File: config.mk
export PLATFORM = ihp-sg13g2
export DESIGN_NAME = l2_fill_wr_ctrl
export DESIGN_NICKNAME = d
export VERILOG_FILES = /design/src/rtl/l2_pkg.sv /design/src/rtl/l2_wr_ptr_tbl.sv /design/src/rtl/l2_fill_wr_ctrl.sv
export SDC_FILE = /design/constraint.sdc
export NUM_CORES = 2
export LEC_CHECK = 0
export BUFFER_PORTS_ARGS = -buffer_cell sg13g2_buf_1
export CORE_MARGIN = 22
export CORE_UTILIZATION = 41
export DETAILED_ROUTE_END_ITERATION = 10
export REMOVE_ABC_BUFFERS = 1
export SETUP_SLACK_MARGIN = 0.1
export SYNTH_ARGS = -nofsm -noshare
export SYNTH_HDL_FRONTEND = slang
export SYNTH_HIERARCHICAL = 1
export SYNTH_SLANG_ARGS = --single-unit
File: constraint.sdc
create_clock -name clk1x -period 2.84 [get_ports clk1x]
set_input_delay 0.568 -clock clk1x [delete_from_list [all_inputs] [get_ports clk1x]]
set_output_delay 0.568 -clock clk1x [all_outputs]
set_load 0.05 [all_outputs]
File: src/rtl/l2_pkg.sv
// Shared definitions for the L2 stream-buffer fill path.
// Holds the stream/line/beat geometry, the FSM state type, the packing of an L2
// write address {sid, wr_ptr, beat} and the extraction of the URAM channel from
// that address. The channel is the top channels_width bits of the address.
package l2_pkg;

  localparam int nstrms         = 32'd64;
  localparam int nstrms_width   = $clog2(nstrms);
  localparam int channels_width = 32'd2;
  localparam int l2_ncl         = 32'd128;
  localparam int l2_ncl_width   = $clog2(l2_ncl);
  localparam int DATA_WIDTH     = 32'd64;
  localparam int WAYS           = 32'd8;
  localparam int beat_bits      = WAYS * DATA_WIDTH;
  localparam int beats          = 32'd2;
  localparam int beat_width     = $clog2(beats);
  localparam int wa_width       = nstrms_width + l2_ncl_width + beat_width;

  typedef logic [nstrms_width-1:0]   sid_t;
  typedef logic [l2_ncl_width-1:0]   ptr_t;
  typedef logic [beat_width-1:0]     beat_idx_t;
  typedef logic [wa_width-1:0]       wa_t;
  typedef logic [channels_width-1:0] chan_t;

  localparam beat_idx_t beat_one  = beat_idx_t'(1'b1);
  localparam beat_idx_t last_beat = beat_idx_t'(beats - 32'd1);
  localparam ptr_t      ptr_one   = ptr_t'(1'b1);

  // IDLE: waiting for beat 0 of a line; FILL: some beats of the line written.
  typedef enum logic [0:0] {
    ST_IDLE = 1'b0,
    ST_FILL = 1'b1
  } fill_state_e;

  // L2 write address as seen by the URAM bank: stream, line slot, beat in line.
  function automatic wa_t pack_wa(input sid_t sid, input ptr_t ptr, input beat_idx_t beat);
    return {sid, ptr, beat};
  endfunction

  // URAM channel selected by a write address (upper stream-id bits).
  function automatic chan_t wa_channel(input wa_t wa);
    return wa[wa_width-1 -: channels_width];
  endfunction

endpackage

File: src/rtl/l2_wr_ptr_tbl.sv
// Per-stream L2 write-pointer table.
// One pointer per stream, each counting lines written into that stream's L2 area
// and wrapping naturally at l2_ncl (power of two).
// Ports:
//   clk1x, reset      clock and synchronous active-high reset (all pointers -> 0)
//   clr_v, clr_sid    clear the pointer of clr_sid
//   inc_v, inc_sid    advance the pointer of inc_sid by one line
//   rd_sid, rd_ptr    combinational read port
// A clear and an increment never target the same stream in one cycle: clears are
// only taken while the fill FSM is idle, increments only on a line's last beat.
module l2_wr_ptr_tbl
  import l2_pkg::*;
(
  input  logic                     clk1x,
  input  logic                     reset,
  input  logic                     clr_v,
  input  logic [nstrms_width-1:0]  clr_sid,
  input  logic                     inc_v,
  input  logic [nstrms_width-1:0]  inc_sid,
  input  logic [nstrms_width-1:0]  rd_sid,
  output logic [l2_ncl_width-1:0]  rd_ptr
);

  logic [l2_ncl_width-1:0] ptr_r [nstrms];

  // Pointer storage: reset, clear and increment ports.
  always_ff @(posedge clk1x) begin
    if (reset) begin
      for (int i = 0; i < nstrms; i++) begin
        ptr_r[i] <= '0;
      end
    end else begin
      if (clr_v) begin
        ptr_r[clr_sid] <= '0;
      end
      if (inc_v) begin
        ptr_r[inc_sid] <= ptr_r[inc_sid] + ptr_one;
      end
    end
  end

  assign rd_ptr = ptr_r[rd_sid];

endmodule

File: src/rtl/l2_fill_wr_ctrl.sv
// Upstream fill stage of the L2 stream buffer.
// Accepts host read-data beats, writes them into the L2 URAMs through the
// registered we/wa/wd interface and, once a whole cache line has been written,
// hands the stream id of that line to l2_ctrl_top through a one-entry response slot.
// Ports:
//   clk1x, reset                      clock, synchronous active-high reset
//   i_rst_v/i_rst_r/i_rst_sid         clear one stream's write pointer
//   i_d_v/i_d_r/i_d_sid/i_d_d         host data beats (beats per line, contiguous)
//   o_we/o_wa/o_wd                    L2 write port, one cycle after a beat accept
//   o_rsp_v/o_rsp_r/o_rsp_sid         line-complete response
//   o_err                             sticky: a later beat carried a different sid
module l2_fill_wr_ctrl
  import l2_pkg::*;
(
  input  logic                     clk1x,
  input  logic                     reset,
  input  logic                     i_rst_v,
  output logic                     i_rst_r,
  input  logic [nstrms_width-1:0]  i_rst_sid,
  input  logic                     i_d_v,
  output logic                     i_d_r,
  input  logic [nstrms_width-1:0]  i_d_sid,
  input  logic [beat_bits-1:0]     i_d_d,
  output logic                     o_we,
  output logic [wa_width-1:0]      o_wa,
  output logic [beat_bits-1:0]     o_wd,
  output logic                     o_rsp_v,
  input  logic                     o_rsp_r,
  output logic [nstrms_width-1:0]  o_rsp_sid,
  output logic                     o_err
);

  fill_state_e state_r;
  beat_idx_t   beat_cnt_r;
  sid_t        line_sid_r;
  logic        rsp_pend_r;
  sid_t        rsp_pend_sid_r;

  logic        idle_s;
  logic        last_pend_s;
  logic        slot_full_s;
  logic        rst_rdy_s;
  logic        d_rdy_s;
  logic        d_acc_s;
  logic        rst_acc_s;
  logic        last_acc_s;
  sid_t        addr_sid_s;
  ptr_t        rd_ptr_s;

  // Handshake decode and address-stream selection.
  always_comb begin
    idle_s      = (state_r == ST_IDLE);
    last_pend_s = (state_r == ST_FILL) && (beat_cnt_r == last_beat);
    // The response occupies the slot from the last-beat accept (delay stage)
    // until it is taken at o_rsp_v & o_rsp_r.
    slot_full_s = rsp_pend_r | o_rsp_v;
    rst_rdy_s   = ~reset & idle_s;
    // Pointer reset beats a beat-0 in the same idle cycle; only a last beat
    // can be held off by an undelivered response.
    d_rdy_s     = ~reset & ~(idle_s & i_rst_v) & ~(last_pend_s & slot_full_s & ~o_rsp_r);
    d_acc_s     = i_d_v & d_rdy_s;
    rst_acc_s   = i_rst_v & rst_rdy_s;
    last_acc_s  = d_acc_s & last_pend_s;
    // Beat 0 addresses with its own sid; later beats reuse the captured line sid.
    if (idle_s) begin
      addr_sid_s = i_d_sid;
    end else begin
      addr_sid_s = line_sid_r;
    end
  end

  assign i_d_r   = d_rdy_s;
  assign i_rst_r = rst_rdy_s;

  l2_wr_ptr_tbl u_ptr_tbl (
    .clk1x   (clk1x),
    .reset   (reset),
    .clr_v   (rst_acc_s),
    .clr_sid (i_rst_sid),
    .inc_v   (last_acc_s),
    .inc_sid (line_sid_r),
    .rd_sid  (addr_sid_s),
    .rd_ptr  (rd_ptr_s)
  );

  // Fill FSM, L2 write register, error flag and response slot.
  always_ff @(posedge clk1x) begin
    if (reset) begin
      state_r        <= ST_IDLE;
      beat_cnt_r     <= '0;
      line_sid_r     <= '0;
      o_we           <= 1'b0;
      o_wa           <= '0;
      o_wd           <= '0;
      o_err          <= 1'b0;
      rsp_pend_r     <= 1'b0;
      rsp_pend_sid_r <= '0;
      o_rsp_v        <= 1'b0;
      o_rsp_sid      <= '0;
    end else begin
      o_we <= d_acc_s;
      if (d_acc_s) begin
        o_wa <= pack_wa(addr_sid_s, rd_ptr_s, beat_cnt_r);
        o_wd <= i_d_d;
      end

      case (state_r)
        ST_IDLE: begin
          if (d_acc_s) begin
            line_sid_r <= i_d_sid;
            beat_cnt_r <= beat_one;
            state_r    <= ST_FILL;
          end
        end
        ST_FILL: begin
          if (d_acc_s) begin
            if (i_d_sid != line_sid_r) begin
              o_err <= 1'b1;
            end
            if (last_pend_s) begin
              beat_cnt_r <= '0;
              state_r    <= ST_IDLE;
            end else begin
              beat_cnt_r <= beat_cnt_r + beat_one;
            end
          end
        end
        default: begin
          beat_cnt_r <= '0;
          state_r    <= ST_IDLE;
        end
      endcase

      // One-cycle delay so the response trails the line's final L2 write.
      rsp_pend_r <= last_acc_s;
      if (last_acc_s) begin
        rsp_pend_sid_r <= line_sid_r;
      end

      if (rsp_pend_r) begin
        o_rsp_v   <= 1'b1;
        o_rsp_sid <= rsp_pend_sid_r;
      end else if (o_rsp_v && o_rsp_r) begin
        o_rsp_v <= 1'b0;
      end
    end
  end

endmodule
==> impl_metrics.tcl <==
set metrics [dict create \
    numCtsBuffers 174 \
    start_util_pct 41.19 \
    timing.final.crit_share_pct 94.03 \
    cts_htree_levels 5 \
    drtAntennaViolNets 0 \
    worst_r2r_endpoint "u_ptr_tbl/ptr_r[9][5]" \
    via_count 50380 \
    synth.yosys.seq_area_share_pct 51.31 \
    critical_path_class "reg -> reg" \
    worst-path-buf-inv 6 \
    yosysWarnings 4 \
    crit-reg2reg-launch "line_sid_r[0]" \
    hold_buffers 0 \
    wl_metal4_microns 28600 \
    wl_per_cell_microns 43.56 \
    coreArea_sq_um 231400 \
    syn_to_final_growth_pct 21.80 \
    ios 1066 \
    regToRegSetupSlack_ps 170 \
    nets 8064 \
    finalNonFillerCells 7537 \
    final_cell_mix "buf_1, o21ai_1, dfrbpq_1, tiehi, a21oi_1" \
    mostFrequentLayoutCell "buf_1" \
    p_leak_nw 7834 \
    drv_cap 0 \
    rows 127 \
    drt_iter0_drc 4316 \
    drv_fanout 1 \
    drive_above_1_share_pct 5.506 \
    clk_pin_slew_ps 20 \
    die-width_microns 526.1 \
    cts_sinks 998 \
    hold_slack_ps 292.1 \
    r2r_cells 15 \
    layout_setup_ws_ps 169.6 \
    crit_path_end "u_ptr_tbl/ptr_r[9][5]" \
    antenna_found_initial 2 \
    endpoint_kind "flip-flop" \
    tightest_slew_ps 939.7 \
    cp_top_family "buffers and inverters" \
    drt_pre_antenna_iters 8 \
    avgSynthCellArea_sq_um 18.90 \
    gp_congestion 0.7828 \
    layout_min_cycle_time_ps 2670 \
    skew_ps 25.65 \
    grt_pass1_vias 47650 \
    hold_path.class "reg -> reg" \
    overflow 0 \
    ctsLongestPathBuffers 4 \
    syn_inst 5043 \
    die_y_microns 526.1 \
    crit_chain "buf_4 > buf_2 > buf_1 > mux2_1 > a221oi_1 > a21oi_1 > o21ai_1 > and4_1 > a221oi_1 > buf_2 > nand3_1 > xor2_1 > buf_2 > buf_2 > o21ai_1" \
    synth_ff_type "dfrbpq_1" \
    critical_path.most_common_cell "buf_2" \
    startpoint_type "flip-flop" \
    synth_area_sq_um 95290 \
    arrival_ps 2970 \
    fp.dieArea_sq_um 276800 \
    worstPathRequired_ps 3140 \
    slowest_delay_ps 290 \
    setup_viol_count_final 0 \
    wirelength_metal2_microns 148300 \
    netlist_top_cells_area "dfrbpq_1, o21ai_1, mux4_1" \
    relSlewSlack_pct 62.52 \
    rsz0062_at_grt "true" \
    max_freq_ghz 0.3745 \
    yosysTopAreaCellShare_pct 51.31 \
    drc 0 \
    num_tap_cells 0 \
    grt_pass1_wl_microns 445200 \
    dp_cells 7355 \
    dp_hpwl_microns 274000 \
    dp_slack_ps -149.2 \
    ir_worst_vdd_uv 10390 \
    cp_slowest_cell "dfrbpq_1" \
    cts_root_buffer "buf_16" \
    ys_types 36 \
    synth_seq_cells 998 \
    violations "fanout limit" \
    wl_microns 328300 \
    path_depth 15 \
    wl_metal3_microns 150100 \
    critPathMaxFanout 8 \
    finalHoldViolations 0 \
    power.density_nw_per_um2 318.1 \
    insertion_delay_ps 430 \
    insertedDiodeCount 0 \
    synth_largest_area_cell "dfrbpq_1" \
    drv_slew 0 \
    status "finished, violations left" \
    fill_cells 13140 \
    routed_via_density 6.684 \
    final_core_utilization_pct 50.17 \
    grtUsageTotal_pct 14.70 \
    io_buffers 1065 \
    grt_start_max_net_pins 17 \
    cts_tree "built" \
    crit_path_start "line_sid_r[0]" \
]
## metrics by stage
stage               power [mW]  setup TNS, ps  instance area [sq um]
finish                   36.92              0                 116100
global route             37.61              0                 116100
CTS                      36.79              0                 116000
detailed placement       23.20          -4243                 108000
global placement         23.16          -6031                 107900
floorplan                22.39       -5682180                  92430
## worst reg2reg max path, stage by stage, from the launching register on
cell	delay (ps)
dfrbpq_1	290
buf_4	210
buf_2	210
buf_1	160
mux2_1	180
a221oi_1	130
a21oi_1	60
o21ai_1	130
and4_1	190
a221oi_1	80
buf_2	130
nand3_1	70
xor2_1	210
buf_2	210
buf_2	190
o21ai_1	100
## synthesized netlist by cell type, drive strengths merged, types with 37 or more instances
master  instances
o21ai        1086
dfrbpq        998
buf           646
a21oi         554
nand2         543
nand3         543
mux4          177
mux2          101
nor2           93
a22oi          84
a221oi         46
nand2b         37
## registers in the layout, indices dropped and copies added, names as in the netlist
register	cells
o_err	1
o_rsp_v	1
beat_cnt_r	1
o_rsp_sid	6
o_wa	14
line_sid_r	6
state_r	1
o_we	1
rsp_pend_sid_r	6
rsp_pend_r	1
u_ptr_tbl/ptr_r	448
o_wd	512
## routing by layer
metal	vias to the layer above	GRT usage, %	part of all wire [%]
Metal1	23050	-	-
Metal2	24540	33.82	45
Metal3	2689	24.01	46
Metal4	103	1.899	8.7
Metal5	-	0.1221	0.42
## area by class of cell
cell class | count | area [sq um] | share of cell area (%)
sequential | 998 | 48890 | 42.12
multi-input combinational | 3388 | 36250 | 31.23
timing repair buffer | 1966 | 15600 | 13.44
clock buffer | 177 | 8029 | 6.917
tie | 998 | 7243 | 6.240
inverter | 9 | 50.80 | 0.04377
clock inverter | 1 | 7.258 | 0.006253
## power breakdown
| part | internal [mW] | total, mW | switching [mW] |
|---|---|---|---|
| Sequential | 19.5 | 19.7 | 0.156 |
| Combinational | 1.12 | 3.45 | 2.32 |
| Clock | 9.08 | 13.8 | 4.69 |
## how the worst min path moves through the flow
| stage | from | end | slack (ps) | cells after the start |
|---|---|---|---|---|
| CTS | i_d_d[292] | o_wd[292] | 130 | 3 |
| global placement | u_ptr_tbl/ptr_r[42][4] | u_ptr_tbl/ptr_r[42][4] | 280 | 2 |
| floorplan | rsp_pend_sid_r[5] | o_rsp_sid[5] | 260 | 2 |
| finish | o_wa[10] | o_wa[10] | 290 | 2 |
| detailed placement | o_wa[13] | o_wa[13] | 290 | 2 |
| global route | i_d_d[262] | o_wd[262] | 120 | 3 |
## cells by family after synthesis
kind of cell	after synthesis	synth area share (%)
AOI/OAI and AO/OA	1784	17.46
xor gates and xnor gates	10	0.1523
buffers and inverters	655	10.64
DFF	998	51.31
muxes	278	9.001
other	2	0.01523
and+or+nand+nor	1316	11.43
## repair_timing
item / 4_1_cts / 5_1_grt
gates resized for setup: 0 / 10
endpoints found under the setup margin: 0 / 361
setup buffers: 0 / 4
Power figures use the tool's default switching activity.
